The PDK used here is IHP SG13G2 with a modified .lib file: the timing, capacitance and power values were changed, while the .lef, .gds and wire RC files are unchanged. All results below are for the modified .lib, and differ from what the original PDK gives.

==> config.mk <==
export PLATFORM = ihp-sg13g2
export DESIGN_NAME = dsp_ar_order_ctrl
export DESIGN_NICKNAME = d
export VERILOG_FILES = /design/src/rtl/dsp_pkg.sv /design/src/rtl/dsp_ar_order_ctrl_fifo.sv /design/src/rtl/dsp_ar_order_ctrl.sv
export SDC_FILE = /design/constraint.sdc
export NUM_CORES = 1
export LEC_CHECK = 0
export BUFFER_PORTS_ARGS = -buffer_cell sg13g2_buf_2
export CAP_MARGIN = 40
export CORE_ASPECT_RATIO = 0.7
export CORE_MARGIN = 20
export CORE_UTILIZATION = 35
export CTS_BUF_LIST = sg13g2_buf_4
export DETAILED_ROUTE_END_ITERATION = 10
export GPL_ROUTABILITY_DRIVEN = 0
export LIB_FILES = /design/modified/sg13g2_stdcell_typ_1p20V_25C.lib
export SYNTH_ARGS = -nofsm -noshare
export SYNTH_HDL_FRONTEND = slang
export SYNTH_SLANG_ARGS = --single-unit
==> constraint.sdc <==
create_clock -name ACLK_i -period 1.4 [get_ports ACLK_i]
set_input_delay 0.07 -clock ACLK_i [delete_from_list [all_inputs] [get_ports ACLK_i]]
set_output_delay 0.07 -clock ACLK_i [all_outputs]
set_load 0.02 [all_outputs]
==> src/rtl/dsp_pkg.sv <==
// -----------------------------------------------------------------------------
// dsp_pkg
// Shared definitions for the AXI4 interconnect dispatcher read-order logic.
//   LEN_W          : AxLEN width (beats - 1)
//   DFLT_SLV_ID_W  : slave index width for the default two-slave build
//   order_entry_t  : one order-queue record {slv_id, len} (default widths)
//   ord_state_e    : read-order scheduler FSM encoding
// -----------------------------------------------------------------------------
package dsp_pkg;

    localparam int unsigned LEN_W         = 8;
    localparam int unsigned DFLT_SLV_ID_W = 1;

    // Field order matches the packing written into the order queue.
    typedef struct packed {
        logic [DFLT_SLV_ID_W-1:0] slv_id;
        logic [LEN_W-1:0]         len;
    } order_entry_t;

    typedef enum logic {
        StIdle,
        StActive
    } ord_state_e;

endpackage

==> src/rtl/dsp_ar_order_ctrl_fifo.sv <==
// -----------------------------------------------------------------------------
// dsp_ar_order_ctrl_fifo
// Order queue for the read-order scheduler. The head entry is visible on
// data_o whenever the queue is not empty. No write/read bypass: a read does
// not free a slot for a write in the same cycle.
// Ports:
//   clk_i, rst_ni    : clock, asynchronous active-low reset
//   wr_valid_i       : write data_i at the tail (ignored while full)
//   data_i           : entry to write
//   rd_valid_i       : drop the head entry (ignored while empty)
//   data_o           : head entry
//   full_o, empty_o  : occupancy flags
//   count_o          : number of stored entries (0..FIFO_DEPTH)
// -----------------------------------------------------------------------------
module dsp_ar_order_ctrl_fifo #(
    parameter int unsigned DATA_WIDTH = 9,
    parameter int unsigned FIFO_DEPTH = 8,
    localparam int unsigned AW        = $clog2(FIFO_DEPTH)
) (
    input  logic                  clk_i,
    input  logic                  rst_ni,
    input  logic                  wr_valid_i,
    input  logic [DATA_WIDTH-1:0] data_i,
    input  logic                  rd_valid_i,
    output logic [DATA_WIDTH-1:0] data_o,
    output logic                  full_o,
    output logic                  empty_o,
    output logic [AW:0]           count_o
);

    logic [DATA_WIDTH-1:0] mem [FIFO_DEPTH];
    // Pointers carry one extra wrap bit to tell full from empty.
    logic [AW:0]           wr_ptr;
    logic [AW:0]           rd_ptr;
    logic                  wr_en;
    logic                  rd_en;

    assign empty_o = (wr_ptr == rd_ptr);
    assign full_o  = (wr_ptr[AW] != rd_ptr[AW]) && (wr_ptr[AW-1:0] == rd_ptr[AW-1:0]);
    assign count_o = wr_ptr - rd_ptr;
    assign data_o  = mem[rd_ptr[AW-1:0]];

    assign wr_en = wr_valid_i & ~full_o;
    assign rd_en = rd_valid_i & ~empty_o;

    always_ff @(posedge clk_i or negedge rst_ni) begin
        if (!rst_ni) begin
            wr_ptr <= '0;
            rd_ptr <= '0;
        end else begin
            if (wr_en) begin
                wr_ptr <= wr_ptr + 1'b1;
            end
            if (rd_en) begin
                rd_ptr <= rd_ptr + 1'b1;
            end
        end
    end

    // Storage needs no reset: entries are only read after being written.
    always_ff @(posedge clk_i) begin
        if (wr_en) begin
            mem[wr_ptr[AW-1:0]] <= data_i;
        end
    end

endmodule

==> src/rtl/dsp_ar_order_ctrl.sv <==
// -----------------------------------------------------------------------------
// dsp_ar_order_ctrl
// Read-order scheduler for one master port of the AXI4 interconnect
// dispatcher. Records {slave, ARLEN} of each issued AR in order, steers the
// RDATA dispatcher to the slave owning the oldest outstanding burst, counts
// returned beats to retire bursts, and back-pressures AR issue when the
// outstanding limit is reached.
//
// Optional feature (macro DSP_AR_LEN_CHECK_EN): compares m_RLAST_i against the
// expected last beat on every R handshake and raises a sticky prot_err_o on any
// mismatch. Without the macro prot_err_o is tied low and m_RLAST_i is unused.
//
// Ports:
//   ACLK_i, ARESETn_i        : clock, asynchronous active-low reset
//   ar_valid_i               : decoded AR request ready to issue
//   ar_slv_id_i, ar_len_i    : target slave and ARLEN of that request
//   ar_ready_o               : order queue can accept (AR issues on valid&ready)
//   dsp_R_handshake_occur_i  : master-side R handshake
//   m_RLAST_i                : RLAST presented to the master
//   dsp_AR_slv_id_o          : slave whose R data is forwarded now
//   dsp_AR_disable_o         : no burst in service; blocks RVALID
//   outst_cnt_o              : bursts queued or in service
//   prot_err_o               : sticky beat-count/RLAST mismatch
// -----------------------------------------------------------------------------
module dsp_ar_order_ctrl #(
    parameter int unsigned SLV_AMT     = 2,
    parameter int unsigned SLV_ID_W    = $clog2(SLV_AMT),
    parameter int unsigned LEN_W       = dsp_pkg::LEN_W,
    parameter int unsigned OUTST_DEPTH = 8,
    localparam int unsigned CNT_W      = $clog2(OUTST_DEPTH) + 1
) (
    input  logic                ACLK_i,
    input  logic                ARESETn_i,
    input  logic                ar_valid_i,
    input  logic [SLV_ID_W-1:0] ar_slv_id_i,
    input  logic [LEN_W-1:0]    ar_len_i,
    output logic                ar_ready_o,
    input  logic                dsp_R_handshake_occur_i,
    input  logic                m_RLAST_i,
    output logic [SLV_ID_W-1:0] dsp_AR_slv_id_o,
    output logic                dsp_AR_disable_o,
    output logic [CNT_W-1:0]    outst_cnt_o,
    output logic                prot_err_o
);

    import dsp_pkg::*;

    localparam int unsigned ENTRY_W = SLV_ID_W + LEN_W;

    logic                fifo_full;
    logic                fifo_empty;
    logic [ENTRY_W-1:0]  head_entry;
    logic [SLV_ID_W-1:0] head_slv;
    logic [LEN_W-1:0]    head_len;
    logic [CNT_W-1:0]    outst_cnt;

    logic                push;
    logic                retire;
    logic                last_beat;
    logic                keep_active;

    ord_state_e          state;
    logic [LEN_W-1:0]    beat_cnt;
    logic                ar_disable;

    // -------------------------------------------------------------------------
    // Order queue
    // -------------------------------------------------------------------------
    assign push = ar_valid_i & ~fifo_full;

    dsp_ar_order_ctrl_fifo #(
        .DATA_WIDTH (ENTRY_W),
        .FIFO_DEPTH (OUTST_DEPTH)
    ) u_order_fifo (
        .clk_i      (ACLK_i),
        .rst_ni     (ARESETn_i),
        .wr_valid_i (push),
        .data_i     ({ar_slv_id_i, ar_len_i}),
        .rd_valid_i (retire),
        .data_o     (head_entry),
        .full_o     (fifo_full),
        .empty_o    (fifo_empty),
        .count_o    (outst_cnt)
    );

    assign head_slv = head_entry[LEN_W +: SLV_ID_W];
    assign head_len = head_entry[LEN_W-1:0];

    // -------------------------------------------------------------------------
    // Beat counting and retirement
    // -------------------------------------------------------------------------
    // Exact compare: a len of all-ones retires on the 2^LEN_W-th beat, no wrap.
    assign last_beat = (beat_cnt == head_len);
    assign retire    = (state == StActive) & dsp_R_handshake_occur_i & last_beat;

    // After a pop another burst is in service if an older entry remains or one
    // is being pushed in the same cycle (that gives the zero-bubble handoff).
    assign keep_active = (outst_cnt > CNT_W'(1)) | push;

    always_ff @(posedge ACLK_i or negedge ARESETn_i) begin
        if (!ARESETn_i) begin
            state      <= StIdle;
            beat_cnt   <= '0;
            ar_disable <= 1'b1;
        end else begin
            unique case (state)
                StIdle: begin
                    beat_cnt <= '0;
                    if (push) begin
                        state      <= StActive;
                        ar_disable <= 1'b0;
                    end
                end
                StActive: begin
                    if (dsp_R_handshake_occur_i) begin
                        if (last_beat) begin
                            beat_cnt <= '0;
                            if (!keep_active) begin
                                state      <= StIdle;
                                ar_disable <= 1'b1;
                            end
                        end else begin
                            beat_cnt <= beat_cnt + LEN_W'(1);
                        end
                    end
                end
            endcase
        end
    end

    // -------------------------------------------------------------------------
    // Outputs
    // -------------------------------------------------------------------------
    assign ar_ready_o       = ~fifo_full;
    assign dsp_AR_slv_id_o  = fifo_empty ? '0 : head_slv;
    assign dsp_AR_disable_o = ar_disable;
    assign outst_cnt_o      = outst_cnt;

    // -------------------------------------------------------------------------
    // Optional RLAST / beat-count consistency checker
    // -------------------------------------------------------------------------
`ifdef DSP_AR_LEN_CHECK_EN
    logic prot_err;

    always_ff @(posedge ACLK_i or negedge ARESETn_i) begin
        if (!ARESETn_i) begin
            prot_err <= 1'b0;
        end else if ((state == StActive) && dsp_R_handshake_occur_i &&
                     (m_RLAST_i != last_beat)) begin
            prot_err <= 1'b1;
        end
    end

    assign prot_err_o = prot_err;
`else
    logic unused_rlast;

    assign unused_rlast = m_RLAST_i;
    assign prot_err_o   = 1'b0;
`endif

endmodule

==> ihp-sg13g2_excerpts/config.mk <==
# Excerpt of ihp-sg13g2/config.mk
# The design's config.mk overrides what is set with ?=.
export DONT_USE_CELLS += \
sg13g2_lgcp_1 \
sg13g2_sighold \
sg13g2_slgcp_1 \
sg13g2_dfrbp_2
export CORE_MARGIN ?= 17.5
export PLACE_DENSITY ?= 0.65
export MIN_ROUTING_LAYER    ?= Metal2
export MAX_ROUTING_LAYER    ?= Metal5
==> ihp-sg13g2_excerpts/tech.lef <==
# Excerpt of ihp-sg13g2/lef/sg13g2_tech.lef
LAYER Metal1
  TYPE ROUTING ;
  DIRECTION HORIZONTAL ;
  PITCH 0.42 ;
  WIDTH 0.16 ;
END Metal1
LAYER Metal2
  TYPE ROUTING ;
  DIRECTION VERTICAL ;
  PITCH 0.48 ;
  WIDTH 0.20 ;
END Metal2
LAYER Metal3
  TYPE ROUTING ;
  DIRECTION HORIZONTAL ;
  PITCH 0.42 ;
  WIDTH 0.20 ;
END Metal3
LAYER Metal4
  TYPE ROUTING ;
  DIRECTION VERTICAL ;
  PITCH 0.48 ;
  WIDTH 0.20 ;
END Metal4
LAYER Metal5
  TYPE ROUTING ;
  DIRECTION HORIZONTAL ;
  PITCH 0.42 ;
  WIDTH 0.20 ;
END Metal5
# Excerpt of ihp-sg13g2/lef/sg13g2_stdcell.lef
SITE CoreSite
  CLASS CORE ;
  SIZE 0.48 BY 3.78 ;
END CoreSite
==> ihp-sg13g2_excerpts/setRC.tcl <==
# Excerpt of ihp-sg13g2/setRC.tcl
# kohm/um and pF/um, for estimates until the routed wires are extracted.
set_layer_rc -layer Metal2 -resistance 2.53519E-03 -capacitance 1.69121E-04
set_layer_rc -layer Metal3 -resistance 1.54329E-03 -capacitance 1.82832E-04
set_layer_rc -layer Metal4 -resistance 6.31424E-04 -capacitance 1.66454E-04
set_layer_rc -layer Metal5 -resistance 6.84051E-04 -capacitance 8.57431E-05
set_wire_rc -signal -resistance 2.07259E-03 -capacitance 1.73072E-04
set_wire_rc -clock -resistance 2.48603E-03 -capacitance 1.44812E-04
==> ihp-sg13g2_excerpts/modified/cells.lib <==
/* modified .lib: these are not the original PDK's values */
/* Excerpt of the modified library that the flow read. Cells: for some kinds of gate, the type with
   the most total area after synthesis of run 1. Some cells of the worst setup path after synthesis
   of run 1 are included. Delay tables are given for some arcs of that path, cut to the rows and
   columns near its slews and loads. Where several tables fit an arc's edges, the slowest sets its
   delay; tables that set no delay on this path are left out. Further tables are examples, with
   their first few index points only. Everything else is left out. */
/* /design/modified/sg13g2_stdcell_typ_1p20V_25C.lib (modified) */
library (sg13g2_stdcell_typ_1p20V_25C) {
  delay_model : table_lookup;
  capacitive_load_unit (1,pf);
  leakage_power_unit : "1pW";
  time_unit : "1ns";
  voltage_unit : "1V";
  nom_voltage : 1.2;
  power_lut_template (POWER_7x7ds1) {
    variable_1 : input_transition_time;
    variable_2 : total_output_net_capacitance;
  }
  lu_table_template (TIMING_DELAY_7x7ds1) {
    variable_1 : input_net_transition;
    variable_2 : total_output_net_capacitance;
  }
  power_lut_template (passive_POWER_7x1ds1) {
    variable_1 : input_transition_time;
  }
  cell (sg13g2_a21oi_1) {
    area : 9.072;
    cell_leakage_power : 117.911;
    pin (Y) {
      direction : "output";
      function : "!((A1*A2)+B1)";
      timing () {
        related_pin : "A1";
        timing_sense : negative_unate;
        timing_type : combinational;
        cell_rise (TIMING_DELAY_7x7ds1) {
          index_1 ("0.0186, 0.0966, 0.174");
          index_2 ("0.001, 0.0234, 0.039");
          values ( \
            "0.0473793, 0.18049, 0.271423", \
            "0.0733743, 0.213274, 0.304635", \
            "0.087604, 0.240837, 0.333361" \
          );
        }
      }
    }
    pin (A1) {
      direction : "input";
      capacitance : 0.00271253;
      rise_capacitance : 0.00268733;
      fall_capacitance : 0.00273773;
    }
    pin (A2) {
      direction : "input";
      capacitance : 0.00274454;
      rise_capacitance : 0.00278624;
      fall_capacitance : 0.00270284;
    }
    pin (B1) {
      direction : "input";
      capacitance : 0.00259046;
      rise_capacitance : 0.00265392;
      fall_capacitance : 0.00252701;
    }
  }
  cell (sg13g2_and2_1) {
    area : 9.072;
    cell_leakage_power : 170.636;
    pin (X) {
      direction : "output";
      function : "(A*B)";
      timing () {
        related_pin : "B";
        timing_sense : positive_unate;
        timing_type : combinational;
        cell_fall (TIMING_DELAY_7x7ds1) {
          index_1 ("0.174, 0.3294");
          index_2 ("0.001, 0.0234, 0.039");
          values ( \
            "0.128114, 0.190653, 0.228089", \
            "0.163465, 0.22969, 0.267122" \
          );
        }
      }
    }
    pin (A) {
      direction : "input";
      capacitance : 0.00266969;
      rise_capacitance : 0.00267159;
      fall_capacitance : 0.00266778;
    }
    pin (B) {
      direction : "input";
      capacitance : 0.00266293;
      rise_capacitance : 0.00271897;
      fall_capacitance : 0.00260688;
    }
  }
  cell (sg13g2_buf_16) {
    area : 45.36;
    pin (X) {
      direction : "output";
      function : "A";
      timing () {
        related_pin : "A";
        timing_sense : positive_unate;
        timing_type : combinational;
        cell_rise (TIMING_DELAY_7x7ds1) {
          index_1 ("0.0186, 0.0966");
          index_2 ("0.001, 0.3744");
          values ( \
            "0.0458951, 0.106552", \
            "0.0767602, 0.138396" \
          );
        }
      }
    }
    pin (A) {
      direction : "input";
      capacitance : 0.0175614;
      rise_capacitance : 0.0178559;
      fall_capacitance : 0.0172669;
    }
  }
  cell (sg13g2_buf_8) {
    area : 23.5872;
    cell_leakage_power : 505.664;
    pin (X) {
      direction : "output";
      function : "A";
    }
    pin (A) {
      direction : "input";
      capacitance : 0.00882275;
      rise_capacitance : 0.00897012;
      fall_capacitance : 0.0086754;
    }
  }
  cell (sg13g2_dfrbpq_1) {
    area : 48.9888;
    cell_leakage_power : 612.619;
    pin (Q) {
      direction : "output";
      function : "IQ";
      timing () {
        related_pin : "CLK";
        timing_sense : non_unate;
        timing_type : rising_edge;
        cell_rise (TIMING_DELAY_7x7ds1) {
          index_1 ("0.0186, 0.0966");
          index_2 ("0.001, 0.0234, 0.039");
          values ( \
            "0.114108, 0.161736, 0.193357", \
            "0.141535, 0.189582, 0.221288" \
          );
        }
      }
    }
    pin (CLK) {
      direction : "input";
      capacitance : 0.00246502;
      rise_capacitance : 0.00264272;
      fall_capacitance : 0.00225769;
      internal_power () {
        rise_power (passive_POWER_7x1ds1) {
          index_1 ("0.0186, 0.0966");
          values ( \
            "0.0203261, 0.0196153" \
          );
        }
      }
    }
    pin (D) {
      direction : "input";
      capacitance : 0.00126346;
      rise_capacitance : 0.00125448;
      fall_capacitance : 0.00127245;
    }
    pin (RESET_B) {
      direction : "input";
      capacitance : 0.00452713;
      rise_capacitance : 0.00453597;
      fall_capacitance : 0.00451976;
    }
    ff (IQ,IQN) {
      clear : "RESET_B'";
      clocked_on : "CLK";
      next_state : "D";
    }
  }
  cell (sg13g2_inv_1) {
    area : 5.4432;
    cell_leakage_power : 71.8236;
    pin (Y) {
      direction : "output";
      function : "!(A)";
      timing () {
        related_pin : "A";
        timing_sense : negative_unate;
        timing_type : combinational;
        cell_rise (TIMING_DELAY_7x7ds1) {
          index_1 ("0.0186, 0.0966");
          index_2 ("0.001, 0.0234");
          values ( \
            "0.0160405, 0.0662196", \
            "0.0310701, 0.0993556" \
          );
        }
      }
    }
    pin (A) {
      direction : "input";
      capacitance : 0.00321154;
      rise_capacitance : 0.0032695;
      fall_capacitance : 0.0031536;
    }
  }
  cell (sg13g2_mux2_1) {
    area : 18.144;
    cell_leakage_power : 174.901;
    pin (X) {
      direction : "output";
      function : "(!S*A0)+(S*A1)";
      timing () {
        related_pin : "S";
        timing_sense : negative_unate;
        timing_type : combinational;
        when : "(A0 * !A1)";
        cell_fall (TIMING_DELAY_7x7ds1) {
          index_1 ("0.0186, 0.0966, 0.174");
          index_2 ("0.001, 0.0234");
          values ( \
            "0.098411, 0.145326", \
            "0.122114, 0.168978", \
            "0.137219, 0.183999" \
          );
        }
      }
      internal_power () {
        related_pin : "S";
        rise_power (POWER_7x7ds1) {
          index_1 ("0.0186, 0.0966");
          index_2 ("0.001, 0.0234, 0.039");
          values ( \
            "0.0138875, 0.0144698, 0.0145119", \
            "0.0137477, 0.0143005, 0.0143898" \
          );
        }
      }
    }
    pin (A0) {
      direction : "input";
      capacitance : 0.00291958;
      rise_capacitance : 0.00296416;
      fall_capacitance : 0.00287498;
    }
    pin (A1) {
      direction : "input";
      capacitance : 0.00302884;
      rise_capacitance : 0.00307325;
      fall_capacitance : 0.00298444;
    }
    pin (S) {
      direction : "input";
      capacitance : 0.00530283;
      rise_capacitance : 0.00535142;
      fall_capacitance : 0.00525423;
    }
  }
  cell (sg13g2_nand4_1) {
    area : 10.8864;
    cell_leakage_power : 78.7517;
    pin (Y) {
      direction : "output";
      function : "!(A*B*C*D)";
      timing () {
        related_pin : "D";
        timing_sense : negative_unate;
        timing_type : combinational;
        cell_rise (TIMING_DELAY_7x7ds1) {
          index_1 ("0.0186, 0.0966");
          index_2 ("0.001, 0.0234");
          values ( \
            "0.0242655, 0.0710824", \
            "0.0479807, 0.102209" \
          );
        }
      }
    }
    pin (A) {
      direction : "input";
      capacitance : 0.00261264;
      rise_capacitance : 0.00264125;
      fall_capacitance : 0.00258402;
    }
    pin (B) {
      direction : "input";
      capacitance : 0.00273941;
      rise_capacitance : 0.00282735;
      fall_capacitance : 0.00265146;
    }
    pin (C) {
      direction : "input";
      capacitance : 0.00275645;
      rise_capacitance : 0.00285596;
      fall_capacitance : 0.00265695;
    }
    pin (D) {
      direction : "input";
      capacitance : 0.0027294;
      rise_capacitance : 0.00284036;
      fall_capacitance : 0.00261845;
    }
  }
  cell (sg13g2_nor2_1) {
    area : 7.2576;
    cell_leakage_power : 61.3634;
    pin (Y) {
      direction : "output";
      function : "!(A+B)";
      timing () {
        related_pin : "A";
        timing_sense : negative_unate;
        timing_type : combinational;
        cell_rise (TIMING_DELAY_7x7ds1) {
          index_1 ("0.0186, 0.0966");
          index_2 ("0.001, 0.0234");
          values ( \
            "0.0293635, 0.121042", \
            "0.0459274, 0.142828" \
          );
        }
      }
    }
    pin (A) {
      direction : "input";
      capacitance : 0.00297987;
      rise_capacitance : 0.00295194;
      fall_capacitance : 0.0030078;
    }
    pin (B) {
      direction : "input";
      capacitance : 0.00286068;
      rise_capacitance : 0.00293291;
      fall_capacitance : 0.00278843;
    }
  }
  cell (sg13g2_o21ai_1) {
    area : 9.072;
    cell_leakage_power : 86.1152;
    pin (Y) {
      direction : "output";
      function : "!((A1+A2)*B1)";
      timing () {
        related_pin : "A1";
        timing_sense : negative_unate;
        timing_type : combinational;
        cell_rise (TIMING_DELAY_7x7ds1) {
          index_1 ("0.0186, 0.0966");
          index_2 ("0.001, 0.0234, 0.039");
          values ( \
            "0.0748625, 0.250462, 0.370702", \
            "0.10679, 0.286756, 0.407313" \
          );
        }
      }
    }
    pin (A1) {
      direction : "input";
      capacitance : 0.00343898;
      rise_capacitance : 0.00353346;
      fall_capacitance : 0.0033445;
    }
    pin (A2) {
      direction : "input";
      capacitance : 0.00340741;
      rise_capacitance : 0.00359809;
      fall_capacitance : 0.00321673;
    }
    pin (B1) {
      direction : "input";
      capacitance : 0.00327382;
      rise_capacitance : 0.00336561;
      fall_capacitance : 0.00318203;
    }
  }
  cell (sg13g2_or2_1) {
    area : 9.072;
    cell_leakage_power : 126.385;
    pin (X) {
      direction : "output";
      function : "(A+B)";
      timing () {
        related_pin : "A";
        timing_sense : positive_unate;
        timing_type : combinational;
        cell_rise (TIMING_DELAY_7x7ds1) {
          index_1 ("0.0186, 0.0966");
          index_2 ("0.001, 0.0234, 0.039");
          values ( \
            "0.0721494, 0.156596, 0.212191", \
            "0.119719, 0.204836, 0.260498" \
          );
        }
      }
    }
    pin (A) {
      direction : "input";
      capacitance : 0.00246875;
      rise_capacitance : 0.0024593;
      fall_capacitance : 0.00247819;
    }
    pin (B) {
      direction : "input";
      capacitance : 0.00229712;
      rise_capacitance : 0.00234896;
      fall_capacitance : 0.00224527;
    }
  }
  cell (sg13g2_tiehi) {
    area : 7.2576;
    cell_leakage_power : 69.6793;
    pin (L_HI) {
      direction : "output";
      function : "1";
    }
  }
  cell (sg13g2_xnor2_1) {
    area : 14.5152;
    cell_leakage_power : 155.814;
    pin (Y) {
      direction : "output";
      function : "!(A^B)";
      timing () {
        related_pin : "B";
        timing_sense : non_unate;
        timing_type : combinational;
        cell_rise (TIMING_DELAY_7x7ds1) {
          index_1 ("0.0186, 0.0966, 0.174");
          index_2 ("0.001, 0.0234, 0.039");
          values ( \
            "0.0395976, 0.151376, 0.226996", \
            "0.0633688, 0.181627, 0.25749", \
            "0.0782772, 0.210417, 0.287094" \
          );
        }
      }
      internal_power () {
        related_pin : "B";
        rise_power (POWER_7x7ds1) {
          index_1 ("0.0186, 0.0966, 0.174");
          index_2 ("0.001, 0.0234");
          values ( \
            "0.0128865, 0.012833", \
            "0.0123403, 0.0125957", \
            "0.0123493, 0.0126183" \
          );
        }
      }
    }
    pin (A) {
      direction : "input";
      capacitance : 0.00556557;
      rise_capacitance : 0.00559843;
      fall_capacitance : 0.00553271;
    }
    pin (B) {
      direction : "input";
      capacitance : 0.00503743;
      rise_capacitance : 0.00505851;
      fall_capacitance : 0.00501634;
    }
  }
}
(results with the modified .lib)
Word level (Yosys, flattened, before mapping):

Memory sizes are Yosys's and may differ from the RTL's.
Cells that the tools add are included.

* word-level logic and storage cells: 46
* bits in writable memories: 72
* memories kept: 1
* bits of input ports: 14
* flip-flop bits (word level): 18
* output and inout port bits: 8

Memory list
* u_order_fifo.mem: words 8, bits a word 9, read ports 1, clocked after Yosys merged registers in 0, write ports 1, line dsp_ar_order_ctrl_fifo.sv:31 `logic [DATA_WIDTH-1:0] mem [FIFO_DEPTH];`

* equality and inequality tests: 8
* bitwise operators: 9
* add/subtract/negate cells: 4
* magnitude comparators: 1
* reduce and logical (&&, ||, !) cells: 2
* mux-type cells: 16

Operators with widths (count)
* $mux W8: 2
* $pmux W8 S2: 1
* $mux W1: 11
* $add A4 B1 Y4 const B: 2
* $add A8 B1 Y8 const B: 1
* $eq A8 B8 Y1: 1
* $ne A2 B2 Y1 const B: 4
* $and A1 B1 Y1: 5
* $eq A4 B4 Y1: 1
* $gt A4 B1 Y1 const B: 1
* $pmux W1 S2: 2
* $reduce_and A4 Y1: 1
* $sub A4 B4 Y4: 1
* $eq A3 B3 Y1: 1
* $not A1 Y1: 3
* $logic_and A1 B1 Y1: 1
* $ne A1 B1 Y1: 1
* $or A1 B1 Y1: 1

Depth between registers and ports, before layout:

Gate-level depths: netlist of run 1.

* word-level depth: 9
* depth in mapped cells: 10
* depth with buffers taken out: 6

Cells and area by module:

Synthesis of run 1 repeated with hierarchy kept, for this count alone.

* cells, all modules: 343
* area total of the unflattened synthesis: 8188.3 um^2

By module, submodules not included
* dsp_ar_order_ctrl_fifo: area each 6958.2 um^2, cells each 261, instances 1, seq. area each 3919.1 um^2
* dsp_ar_order_ctrl: area each 1230.1 um^2, cells each 82, instances 1, seq. area each 489.9 um^2

Worst setup path before layout of run 1:

OpenSTA, ideal clock, no wires.

* path type: reg-to-reg
* start: register u_order_fifo.rd_ptr[0]
* end: memory u_order_fifo.mem[7][0]
* setup time: 87 ps
* data required time: 1313 ps
* stages on the path, launching flop included: 10
* path buffers: 4
* slack: 293 ps
* arrival: 1021 ps
* path through: dfrbpq_1 buf_16 buf_16 xnor2_1 nand4_1 and2_1 buf_4 nand4_1 buf_8 mux2_1

* cells in the longest elaborated chain, start to end: 7

Ends and longest elaborated chain
* from (decl): line dsp_ar_order_ctrl_fifo.sv:34 `logic [AW:0] rd_ptr;`
* from (signal assigned): line dsp_ar_order_ctrl_fifo.sv:55 `rd_ptr <= rd_ptr + 1'b1;`
* $eq A3 B3 Y1 *: line dsp_ar_order_ctrl_fifo.sv:39 `assign full_o = (wr_ptr[AW] != rd_ptr[AW]) && (wr_ptr[AW-1:0] == rd_ptr[AW-1:0]);`
* $logic_and A1 B1 Y1 *: line dsp_ar_order_ctrl_fifo.sv:39
* $not A1 Y1 *
* named net ar_ready_o: line dsp_ar_order_ctrl.sv:37 `output logic ar_ready_o,`
* $and A1 B1 Y1: line dsp_ar_order_ctrl.sv:69 `assign push = ar_valid_i & ~fifo_full;`
* $and A1 B1 Y1 *: line dsp_ar_order_ctrl_fifo.sv:43 `assign wr_en = wr_valid_i & ~full_o;`
* $mux W1 *: line dsp_ar_order_ctrl_fifo.sv:62 `if (wr_en) begin`
* $mux W1 (not written as such) *: line dsp_ar_order_ctrl_fifo.sv:63 `mem[wr_ptr[AW-1:0]] <= data_i;`
* to (decl): line dsp_ar_order_ctrl_fifo.sv:31

Mark *: on every way through the listed nets, which the timed path passes. The rest lies on a longest branch.

Worst setup path in the final report of run 1:

* start: register u_order_fifo.rd_ptr[1]
* end: memory u_order_fifo.mem[7][3]

* cells in the longest elaborated chain, start to end: 7

Ends and longest elaborated chain (line)
* $eq A3 B3 Y1 *: dsp_ar_order_ctrl_fifo.sv:39
* $logic_and A1 B1 Y1 *: dsp_ar_order_ctrl_fifo.sv:39
* $not A1 Y1 *: dsp_ar_order_ctrl_fifo.sv:43, dsp_ar_order_ctrl.sv:69
* $and A1 B1 Y1: dsp_ar_order_ctrl.sv:69
* $and A1 B1 Y1 *: dsp_ar_order_ctrl_fifo.sv:43
* $mux W1 *: dsp_ar_order_ctrl_fifo.sv:62
* $mux W1 (not written as such) *: dsp_ar_order_ctrl_fifo.sv:63

Every way passes the cells marked *; elsewhere a longest branch is shown, timed or not.

Use of the excerpt's cells after synthesis of run 1:

Instances and area
* dfrbpq_1: count 90, total area 4409.0 um^2
* mux2_1: count 88, total area 1596.7 um^2
* xnor2_1: count 20, total area 290.3 um^2
* buf_8: count 6, total area 141.5 um^2
* buf_16: count 3, total area 136.1 um^2
* nand4_1: count 11, total area 119.8 um^2
* nor2_1: count 15, total area 108.9 um^2
* a21oi_1: count 6, total area 54.4 um^2
* inv_1: count 7, total area 38.1 um^2
* o21ai_1: count 4, total area 36.3 um^2
* and2_1: count 2, total area 18.1 um^2
* or2_1: count 1, total area 9.1 um^2
* tiehi: count 1, total area 7.3 um^2
* types not in the excerpt (19): count 90, total area 1360.8 um^2
* all cells: count 344, total area 8326.2 um^2

Slew, load and delay along the worst setup path after synthesis of run 1:

OpenSTA, ideal clock, no wires.

* path type: reg-to-reg
* launch clock arrival: 0.0000 ns

Arcs
* dfrbpq_1: pins CLK -> Q, edges rise -> rise, input slew 0.0000 ns, fanout 1, load 0.0179 pF, cell delay 0.1433 ns, arrival at the output 0.1433 ns
* buf_16: pins A -> X, edges rise -> rise, input slew 0.0598 ns, fanout 10, load 0.0984 pF, cell delay 0.0781 ns, arrival at the output 0.2215 ns
* buf_16: pins A -> X, edges rise -> rise, input slew 0.0326 ns, fanout 10, load 0.0505 pF, cell delay 0.0595 ns, arrival at the output 0.2809 ns
* xnor2_1: pins B -> Y, edges rise -> rise, input slew 0.0222 ns, fanout 3, load 0.0090 pF, cell delay 0.0805 ns, arrival at the output 0.3614 ns
* nand4_1: pins D -> Y, edges rise -> fall, input slew 0.0876 ns, fanout 3, load 0.0276 pF, cell delay 0.2269 ns, arrival at the output 0.5883 ns
* and2_1: pins B -> X, edges fall -> fall, input slew 0.2337 ns, fanout 1, load 0.0036 pF, cell delay 0.1493 ns, arrival at the output 0.7376 ns
* buf_4: pins A -> X, edges fall -> fall, input slew 0.0315 ns, fanout 6, load 0.0159 pF, cell delay 0.0648 ns, arrival at the output 0.8024 ns
* nand4_1: pins D -> Y, edges fall -> rise, input slew 0.0227 ns, fanout 1, load 0.0090 pF, cell delay 0.0423 ns, arrival at the output 0.8446 ns
* buf_8: pins A -> X, edges rise -> rise, input slew 0.0437 ns, fanout 10, load 0.0532 pF, cell delay 0.0726 ns, arrival at the output 0.9173 ns
* mux2_1: pins S -> X, edges rise -> fall, input slew 0.0333 ns, fanout 1, load 0.0013 pF, cell delay 0.1034 ns, arrival at the output 1.0207 ns

* arrival: 1.0207 ns
* data required time: 1.3135 ns
* slack: 0.2928 ns

(results with the modified .lib)
==> results of run 1 <==
[sequential cells by signal (all words and copies together), names as in the netlist]
register and flops:
u_order_fifo.mem 72, u_order_fifo.rd_ptr 4, state 1, u_order_fifo.wr_ptr 4, beat_cnt 8, dsp_AR_disable_o 1
[cell families (layout without fill, tap and decap cells)]
group,count (synthesis),count (layout)
AOI/OAI and AO/OA,11,11
xor gates and xnor gates,30,30
buffers and inverters,42,89
DFF,90,90
muxes,107,107
other,2,73
and+or+nand+nor,62,62
[layout make-up]
cell class                      count  area [µm²]  share of cell area (%)
Multi-Input combinational cell    210        3330                    36.2
Clock buffer                       17         247                    2.68
Inverter                            8        49.0                   0.532
Tie cell                           73         530                    5.75
Sequential cell                    90        4410                    47.9
Timing Repair Buffer               58         610                    6.62
Clock inverter                      6        32.7                   0.355
[cell usage in the layout (no fill, tap or decap), types with 2 or more instances in the layout]
| master | n |
|---|---|
| dfrbpq_1 | 90 |
| mux2_1 | 88 |
| tiehi | 72 |
| buf_2 | 22 |
| buf_1 | 22 |
| buf_4 | 21 |
| xnor2_1 | 20 |
| nor2_1 | 15 |
| mux4_1 | 14 |
| inv_1 | 13 |
| nand4_1 | 11 |
| xor2_1 | 10 |
| nand2_1 | 9 |
| a21oi_1 | 6 |
| nor4_1 | 6 |
| dlygate4sd3_1 | 6 |
| mux2_2 | 5 |
| nand3_1 | 5 |
| o21ai_1 | 4 |
| nor3_1 | 4 |
| buf_8 | 4 |
| nand2b_1 | 2 |
| nor2b_1 | 2 |
| and2_1 | 2 |
| nand3b_1 | 2 |
[Yosys cell counts (all sizes together) (4+ instances only)]
library cell,number
mux2,93
xnor2,20
a21oi,6
nor3,4
dfrbpq,90
xor2,10
nand4,11
nand2,10
mux4,14
nand3,5
nor4,6
o21ai,4
nor2,16
inv,8
buf,34
[power groups by stage]
stage               clock [mW]  sequential, mW  combinational, mW
floorplan                    0            9.86               4.54
finish                    1.31            10.0               5.00
global placement             0            10.1               4.96
CTS                       1.35            10.0               5.05
detailed placement           0            10.1               5.02
global route              1.43            10.1               5.34
[how the worst min path moves through the flow]
stage / from / endpoint / slack (ns)
floorplan: ARESETn_i / beat_cnt[0] / 0.14
global placement: u_order_fifo.rd_ptr[3] / u_order_fifo.rd_ptr[3] / 0.22
detailed placement: u_order_fifo.rd_ptr[3] / u_order_fifo.rd_ptr[3] / 0.22
CTS: ar_valid_i / u_order_fifo.wr_ptr[0] / 0.003
global route: ar_slv_id_i / u_order_fifo.mem[4][8] / 0.0009
finish: ar_len_i[4] / u_order_fifo.mem[4][4] / 0.02
[per-layer routing]
layer	part of all wire (%)	global-route usage, %	vias up
Metal2	48	10.5	1272
Metal5	0	0	-
Metal1	-	-	1451
Metal4	1.4	0	0
Metal3	51	9.03	34
[per-stage QoR]
stage / std cells / worst slack [ns] / hold slack (ns)
2_1_floorplan: 415 / 0.293 / 0.141
3_3_place_gp: 433 / 0.155 / 0.216
4_1_cts: 458 / 0.111 / 0.00252
5_1_grt: 462 / 0.00238 / 0.000915
3_5_place_dp: 433 / 0.115 / 0.218
6_report: 462 / 0.125 / 0.0248
[worst max-delay path: stages, from the launching register on]
cell and delay [ns]:
dfrbpq_1 0.23, xnor2_1 0.16, nand4_1 0.16, and2_1 0.21
nand4_1 0.07, buf_1 0.21, mux2_1 0.15
[repair_timing]
item,4_1_cts,5_1_grt
gates resized for setup,0,0
endpoints found under the setup margin,0,0
hold buffers,2,4
hold endpoints to repair,5,4
==> results.md, run 1 <==
- Status: finished, violations left
- Violated checks: fanout limit
- Starting density of the core: a little over a third
- Sequential area share after synthesis: between 50 and 60%
- WP data arrival: ~1.4 ns
- CTS root buf: buf_4
- Clock latency on the worst-skew pair: between 0.2 and 0.25 ns
- Leak: roughly 1100 nW
- Design Area, Final: about 9200 µm²
- Max_slew headroom: ~90%
- Fin crit period: 1.28 ns
- Yosys warns: 1
- Fraction of layout instances using a drive strength above 1: between 10% and 20%
- R2r endpoint: u_order_fifo.mem[7][3]
- Hold Crit Class: in -> reg
- Total internal power: 13.7 mW
- Max cap viols: 0
- Worst Reg-to-Reg Cells: 6
- Fill cells: 1363
- Crit share post-route: 91.1%
- Metal3 Wirelength: 6.77 mm
- Drt first pass iters: 4
- P_sw: about 2.6 mW
- Total power: 16.3 mW
- Max Clock Freq: approximately 0.78 GHz
- Fin. Hold Viols: 0
- Area Growth Syn to Fin: 10.6%
- CTS tree: done
- TNS Setup: 0 ns
- Simple-gate share of the synthesized area: between 6 and 7%
- Sequential power share: approximately three fifths
- Largest family of logic cells by synthesized area: multiplexers
- Post-DR vias/cell: 5.97
- RSZ-0062 raised after global routing: no
- #FFs+latches synth: 90
- Post-synth top area cell: dfrbpq_1
- Critical path launch point type: flop
- Cell Area, Placed: 8830 µm²
- Main synth FF type: dfrbpq_1
- Least-Margin Pin Slew: ~0.26 ns
- Post-synthesis mux area share: between 20 and 30%
- # H-tree levels: 4
- Vias in the first global route: 3051
- Crit end category: flop
- Clock transition at path regs: around 0.04 ns
- I/O pins: 22
- GRT Util Overall: a little under 5%
- Worst Skew: 0.00764 ns
- Routed Antenna Nets: 0
- Worst Setup SP: u_order_fifo.rd_ptr[1]
- Global-route wire length before repair: between 20 and 25 mm
- Port-buffer cells: 19
- DR WL Metal4: 184 µm
- Max-fanout violation count: 1
- Post-DP HPWL: a little under 10 mm
- Count of unique library cells instantiated by Yosys: 32
- Tap Cells: 0
- CP endpoint: u_order_fifo.mem[7][3]
- Post-route core utilization: 40.2%
- Worst EP required: approximately 1.6 ns
- Die ar.: between 30000 and 40000 µm²
- Ant. Diodes: 0
- Iteration-0 DRC count of the detailed router: ~120
- Setup Fix Bufs, Post-CTS: 0
- Largest net degree at the start of global routing: 17
- Vias post-DR: 2757
- XOR/XNOR Fraction of Synth Area: about 5.2%
- R2r startpoint: u_order_fifo.rd_ptr[1]
- Final-report max-slew violation count: 0
- Core area: 22900 µm²
- R2R Setup Slk: 0.12 ns
- Power Density: approximately 1800 nW/µm²
- Initial antenna violation count: 0
- Finish-stage setup viols: 0
- Worst VDD drop: 17.8 mV
- Metal2 wire length: 6.30 mm
- Clk sink count: 90
- Hold Crit Depth: 2
- Largest cells by area after synthesis: dfrbpq_1, mux2_1, mux4_1, xnor2_1, xor2_1
- Clock power share: under 10%
- Yosys top cell area share: between 50 and 60%
- Grt ovf: 0
- Critical path type: reg -> reg
- Routed WL: 13.3 mm
- # rows: 33
- Mapped Area: around 8300 µm²
- Fin nets: 472
- Sw Share: between 10% and 20%
- Combinational cell fraction of total power: a little under a third
- Drt wl/cell: between 20 and 30 µm
- Die width: approximately 220 µm
- Post-Syn Instances: roughly 340
- Syn_area_per_cell: 24.2 µm²
- CTS buffer count: 17
- Clock tree buffer depth: 2
- Die H: about 170 µm
- DRC: 0
- Critical path peak fanout: 7
- Post-synthesis compound-gate area fraction: between 1 and 1.5%
(Power assumes the default switching activity.)
==> run 2: changes to the inputs <==
CELL_PAD_IN_SITES_DETAIL_PLACEMENT = 1   (was default)
CELL_PAD_IN_SITES_GLOBAL_PLACEMENT = 2   (was default)
GPL_ROUTABILITY_DRIVEN = default   (was 0)
PLACE_DENSITY_LB_ADDON = 0.1   (was default)
(results with the modified .lib)
==> run 2 against run 1 <==
  * The run still ends with fanout limit unresolved
  * Non-clock buffer count rose by 6
  * Design area grew 0.41%
  * Setup slack gained 0.046 ns
  * Global-route usage increased by 0.55 points
  * Die area did not move
  * Power rose by 0.55%
  * Worst hold slack got worse by 0.00086 ns
  * Final cell count grew 1.3%
  * Utilization is 0.17 points higher
  * Combinational power increased by 1%
  * Maximum frequency grew 3.8%
  * Clock-buffer cell count unchanged
  * Critical path type unchanged
  * Critical endpoint is now beat_cnt[7]
==> results.md, run 2 (synthesis results as in run 1) <==
- # H-tree levels: 4
- Worst EP required: between 1.5 and 2 ns
- Drt wl/cell: between 30 and 40 µm
- Global-route wire length before repair: approximately 23 mm
- Crit share post-route: around 88%
- Largest net degree at the start of global routing: 17
- Drt first pass iters: 4
- Initial antenna violation count: 0
- Max_slew headroom: 90.6%
- Post-DR vias/cell: 5.90
- Least-Margin Pin Slew: between 0.2 and 0.25 ns
- Critical path type: reg -> reg
- CTS buffer count: 17
- Routed Antenna Nets: 0
- Sequential power share: 61.1%
- CTS root buf: buf_4
- Worst VDD drop: 11.4 mV
- Total internal power: roughly 14 mW
- Post-DP HPWL: approximately 11 mm
- Fin. Hold Viols: 0
- Max reg flops: 72
- Final-report max-slew violation count: 0
- R2r startpoint: u_order_fifo.rd_ptr[2]
- Area Growth Syn to Fin: 11.0%
- Violated checks: fanout limit
- Finish-stage setup viols: 0
- Worst Skew: about 0.0047 ns
- P_sw: 2.68 mW
- Metal2 wire length: slightly above 7 mm
- Metal3 Wirelength: about 7.3 mm
- Clock transition at path regs: 0.04 ns
- CP max stage cell: dfrbpq_1
- Multi-input gate area: between 3000 and 4000 µm²
- Most common cell on crit path: buf_2
- Core area: 22900 µm²
- Grt ovf: 0
- Hold Crit Depth: 2
- Total power: 16.4 mW
- Clk sink count: 90
- Final RePlAce weighted congestion: between 0.4 and 0.5
- Die H: 169 µm
- Status: finished, violations left
- Hold_sp: ar_len_i[6]
- Critical path launch point type: flop
- Critical path peak fanout: 6
- Leading cell type in the layout, fill and taps excluded: dfrbpq_1
- I/O pins: 22
- Crit end category: flop
- Worst path buffer plus inverter count: 3
- Fin nets: 478
- Worst path cell trace: buf_2 -> mux2_1 -> mux4_1 -> xnor2_1 -> nand4_1 -> buf_2 -> o21ai_1 -> buf_1 -> nor2_1
- Highest routed layer: Metal4
- TNS Setup: 0 ns
- # rows: 33
- Family with the most delay on the worst path: buffers and inverters
- Combinational cell fraction of total power: a little under a third
- Starting density of the core: a little over a third
- Clock power share: under 10%
- Die ar.: between 30000 and 40000 µm²
- Most frequent cells in the layout: dfrbpq_1, mux2_1, tiehi
- Worst Reg-to-Reg Cells: 9
- Hold Crit Class: in -> reg
- Ant. Diodes: 0
- Sw Share: between 15 and 20%
- Setup Fix Bufs, Post-CTS: 0
- DRC: 0
- DR WL Metal4: approximately 140 µm
- Clock tree buffer depth: 2
- Die width: approximately 220 µm
- R2R Setup Slk: approximately 0.17 ns
- Power Density: 1780 nW/µm²
- R2r endpoint: beat_cnt[7]
- WP data arrival: between 1 and 1.5 ns
- CTS tree: done
- Port-buffer cells: 19
- Hold EP: u_order_fifo.mem[6][6]
- Max cap viols: 0
- Fin crit period: between 1 and 1.5 ns
- Iteration-0 DRC count of the detailed router: between 70 and 80
- Max-fanout violation count: 1
- FF+latch area: roughly 4400 µm²
- Leak: 1020 nW
- GRT Util Overall: 5.41%
- Slowest stage delay, CP: 0.20 ns
- RSZ-0062 raised after global routing: no
- Clock latency on the worst-skew pair: about 0.24 ns
- Vias post-DR: 2760
- Vias in the first global route: between 3000 and 4000
- Tap Cells: 0
- Fill cells: 1487
- Max Clock Freq: about 0.8 GHz
- Routed WL: 14.7 mm
- Fraction of layout instances using a drive strength above 1: between 10% and 20%
==> run 2: changes by cell type in the layout (fill, tap and decap cells not counted), sizes merged <==
cell / previous run / this run
buf: 69 / 75
==> run 2: power by group through the flow <==
stage / clock network, mW / registers, mW / logic (mW)
3_3_place_gp: 0 / 10.1 / 5.07
5_1_grt: 1.47 / 10.1 / 5.41
6_report: 1.33 / 10.0 / 5.06
2_1_floorplan: 0 / 9.86 / 4.54
4_1_cts: 1.38 / 10.0 / 5.13
3_5_place_dp: 0 / 10.1 / 5.10
==> run 2: routing by layer <==
layer / vias to the layer above / GRT usage, %
Metal4: 0 / 0.0823
Metal1: 1465 / -
Metal2: 1270 / 12.0
Metal5: - / 0
Metal3: 25 / 9.73
==> run 2: timing repair <==
action | 4_1_cts | 5_1_grt
setup endpoints to repair | 0 | 0
hold buffers | 2 | 4
gates resized for setup | 0 | 0
endpoints found under the hold margin | 5 | 6
==> run 2: per-stage QoR <==
stage          hold WS (ns)  worst slack, ns  instances  utilization [%]  cell area, µm²
6_report             0.0239            0.171        468             40.3            9250
4_1_cts             0.00670            0.143        464             40.0            9180
2_1_floorplan         0.141            0.293        415                -            8840
3_3_place_gp          0.216            0.170        439             38.7            8870
3_5_place_dp          0.220            0.151        439             38.7            8870
5_1_grt             0.00101           0.0447        468             40.3            9250
==> run 2: layout make-up <==
cell class	instances	share of cell area, %
Sequential cell	90	47.7
Multi-Input combinational cell	210	36.0
Timing Repair Buffer	64	7.01
Tie cell	73	5.73
Clock buffer	17	2.67
Inverter	8	0.530
Clock inverter	6	0.353
==> run 2: worst max path at each step <==
stage                           startpoint                endpoint  cells past startpoint  slack [ns]
finish              u_order_fifo.rd_ptr[2]             beat_cnt[7]                      9        0.17
global route        u_order_fifo.rd_ptr[0]          outst_cnt_o[3]                      9        0.04
CTS                 u_order_fifo.rd_ptr[2]             beat_cnt[7]                      9        0.14
detailed placement  u_order_fifo.rd_ptr[2]             beat_cnt[7]                      9        0.15
global placement    u_order_fifo.rd_ptr[2]  u_order_fifo.rd_ptr[3]                      8        0.17
floorplan           u_order_fifo.rd_ptr[0]  u_order_fifo.mem[7][0]                      9        0.29
==> run 2: worst register-to-register path, stage delays in order, from the launching register on <==
cell and delay (ns):
dfrbpq_1 0.20, buf_2 0.15, mux2_1 0.13, mux4_1 0.14
xnor2_1 0.07, nand4_1 0.09, buf_2 0.10, o21ai_1 0.13
buf_1 0.12, nor2_1 0.04
==> run 3: changes to the inputs <==
--- a/config.mk
+++ b/config.mk
@@ -8,6 +8,6 @@
 export BUFFER_PORTS_ARGS = -buffer_cell sg13g2_buf_2
 export CAP_MARGIN = 40
-export CELL_PAD_IN_SITES_DETAIL_PLACEMENT = 1
-export CELL_PAD_IN_SITES_GLOBAL_PLACEMENT = 2
+export CELL_PAD_IN_SITES_DETAIL_PLACEMENT = 0
+export CELL_PAD_IN_SITES_GLOBAL_PLACEMENT = 1
 export CORE_ASPECT_RATIO = 0.7
 export CORE_MARGIN = 20
==> constraint.sdc (replaced) <==
create_clock -name ACLK_i -period 1.45 [get_ports ACLK_i]
set_input_delay 0.0725 -clock ACLK_i [delete_from_list [all_inputs] [get_ports ACLK_i]]
set_output_delay 0.0725 -clock ACLK_i [all_outputs]
set_load 0.01 [all_outputs]
(results with the modified .lib)
==> run 3 against run 2 <==
  * The flow still finishes with violations (fanout limit)
  * Critical path depth is the same
  * First-iteration DRC count up 25%
  * Maximum frequency down 1.8%
  * Setup slack better by 0.027 ns
  * Non-clock buffer count fell by 6
  * Largest cell class unchanged
  * Highest routed layer unchanged
==> results.md, run 3 (synthesis results as in run 1) <==
- Post-DP HPWL: 10.2 mm
- Power Density: 1710 nW/µm²
- Initial antenna violation count: 0
- Slowest stage delay, CP: 0.17 ns
- Port-buffer cells: 19
- Sequential power share: around 62%
- # H-tree levels: 4
- Max reg flops: 72
- Die ar.: 37900 µm²
- Hold_sp: ar_valid_i
- Fraction of layout instances using a drive strength above 1: around an eighth
- Status: finished, violations left
- Clock transition at path regs: 0.04 ns
- RSZ-0062 raised after global routing: no
- Final-report max-slew violation count: 0
- Crit end category: flop
- R2r startpoint: u_order_fifo.rd_ptr[0]
- Sw Share: 15.8%
- GRT Util Overall: between 5 and 6%
- P_sw: around 2.5 mW
- CTS root buf: buf_4
- Most common cell on crit path: buf_1
- Area Growth Syn to Fin: 10.2%
- Post-route core utilization: about two fifths
- Fin crit period: 1.25 ns
- Fin nets: approximately 470
- Total internal power: around 13 mW
- Worst Setup SP: u_order_fifo.rd_ptr[0]
- Design Area, Final: between 9000 and 10000 µm²
- CTS buffer count: 17
- Pre-CTS WS: between 0.15 and 0.2 ns
- Iteration-0 DRC count of the detailed router: 96
- Crit share post-route: 86.3%
- Final WS setup: just under 0.2 ns
- Max-fanout violation count: 1
- Routed WL: approximately 14 mm
- Ant. Diodes: 0
- Critical path launch point type: flop
- R2r endpoint: u_order_fifo.rd_ptr[3]
- Fin. Hold Viols: 0
- Hold Crit Class: in -> reg
- Cell Area, Placed: 8850 µm²
- Least-Margin Pin Slew: between 0.3 and 0.4 ns
- Critical path peak fanout: 5
- Grt ovf: 0
- Global-route wire length before repair: around 21 mm
- Final RePlAce weighted congestion: around 0.48
- Clk sink count: 90
- Critical path type: reg -> reg
- Routed Antenna Nets: 0
- I/O pins: 22
- Die H: between 150 and 200 µm
- R2R Setup Slk: around 0.20 ns
- Worst VDD drop: between 15 and 20 mV
- DRC: 0
- WP data arrival: 1.40 ns
- Worst EP required: around 1.6 ns
- Leak: roughly 1100 nW
- CTS tree: done
- TNS Setup: 0 ns
- Clock latency on the worst-skew pair: about 0.23 ns
- Setup Fix Bufs, Post-CTS: 0
- Largest net degree at the start of global routing: 17
- Vias in the first global route: between 3000 and 4000
- Leading cell type in the layout, fill and taps excluded: dfrbpq_1
- Worst Reg-to-Reg Cells: 9
- Post-DR vias/cell: 5.77
- Hold Crit Depth: 3
- Violated checks: fanout limit
- Worst Skew: slightly below 0.005 ns
- Most frequent cells in the layout: dfrbpq_1, mux2_1, tiehi
- Core area: approximately 23000 µm²
- Worst path cell trace: buf_2 -> buf_1 -> mux2_1 -> mux4_1 -> xnor2_1 -> nand4_1 -> buf_1 -> nor4_1 -> xor2_1
- Die width: around 220 µm
- Starting density of the core: roughly 36%
- Clock power share: between 8 and 9%
- Max_slew headroom: between 80% and 90%
- Combinational cell fraction of total power: a little under a third
- Finish-stage setup viols: 0
- Max cap viols: 0
- Drt wl/cell: 30.2 µm
- Hold EP: u_order_fifo.wr_ptr[0]
- Tap Cells: 0
- Clock tree buffer depth: 2
- Max Clock Freq: roughly 0.8 GHz
- Drt first pass iters: 4
- Vias post-DR: 2668
- # rows: 33
- CP max stage cell: mux4_1
-- run 3: cell types whose count changed in the layout (fill, tap and decap cells not counted), sizes merged --
cell and delta:
buf -3, dlygate4sd3 -3
-- run 3: metal layers --
layer   GRT usage, %  routed length, µm
Metal5             0                  0
Metal4             0                155
Metal3          9.63               7100
Metal2          11.0               6700
-- run 3: layout make-up --
type	count	area (µm²)
clock buffers	17	247
clock inverters	6	32.7
multi-input cells	210	3330
repair buffers	58	579
fillers	1410	13800
inverters	8	49.0
tie cells	73	530
flip-flops and latches	90	4410
-- run 3: power by group through the flow --
stage | clock [mW] | combinational [mW] | sequential, mW
global route | 1.42 | 5.08 | 9.76
finish | 1.29 | 4.71 | 9.66
global placement | 0 | 4.76 | 9.74
floorplan | 0 | 4.31 | 9.52
CTS | 1.33 | 4.79 | 9.68
detailed placement | 0 | 4.77 | 9.74
-- run 3: what timing repair did --
| action | 4_1_cts | 5_1_grt |
|---|---|---|
| hold buffers | 2 | 1 |
| gates resized for setup | 0 | 0 |
| endpoints found under the hold margin | 5 | 1 |
-- run 3: how the worst max path moves through the flow --
stage / endpoint / slack, ns / depth (start not counted)
after global placement: u_order_fifo.rd_ptr[3] / 0.17 / 9
after detailed placement: dsp_AR_disable_o / 0.17 / 9
after floorplan: u_order_fifo.mem[7][0] / 0.42 / 9
final: u_order_fifo.rd_ptr[3] / 0.20 / 9
after CTS: dsp_AR_disable_o / 0.16 / 9
after global routing: outst_cnt_o[3] / 0.07 / 9
-- run 3: critical path, delay by kind of cell, from the launching register on --
kind | cells | cell delay, ns
flops | 1 | 0.14
mux | 2 | 0.30
simple gates | 2 | 0.23
buf+inv | 3 | 0.32
xor+xnor | 2 | 0.17
-- run 3: per-stage QoR --
stage | instances | power (mW) | hold slack, ns
2_1_floorplan | 415 | 13.8 | 0.143
3_3_place_gp | 436 | 14.5 | 0.219
3_5_place_dp | 436 | 14.5 | 0.220
4_1_cts | 461 | 15.8 | 0.0110
5_1_grt | 462 | 16.3 | 0.00239
6_report | 462 | 15.7 | 0.0200
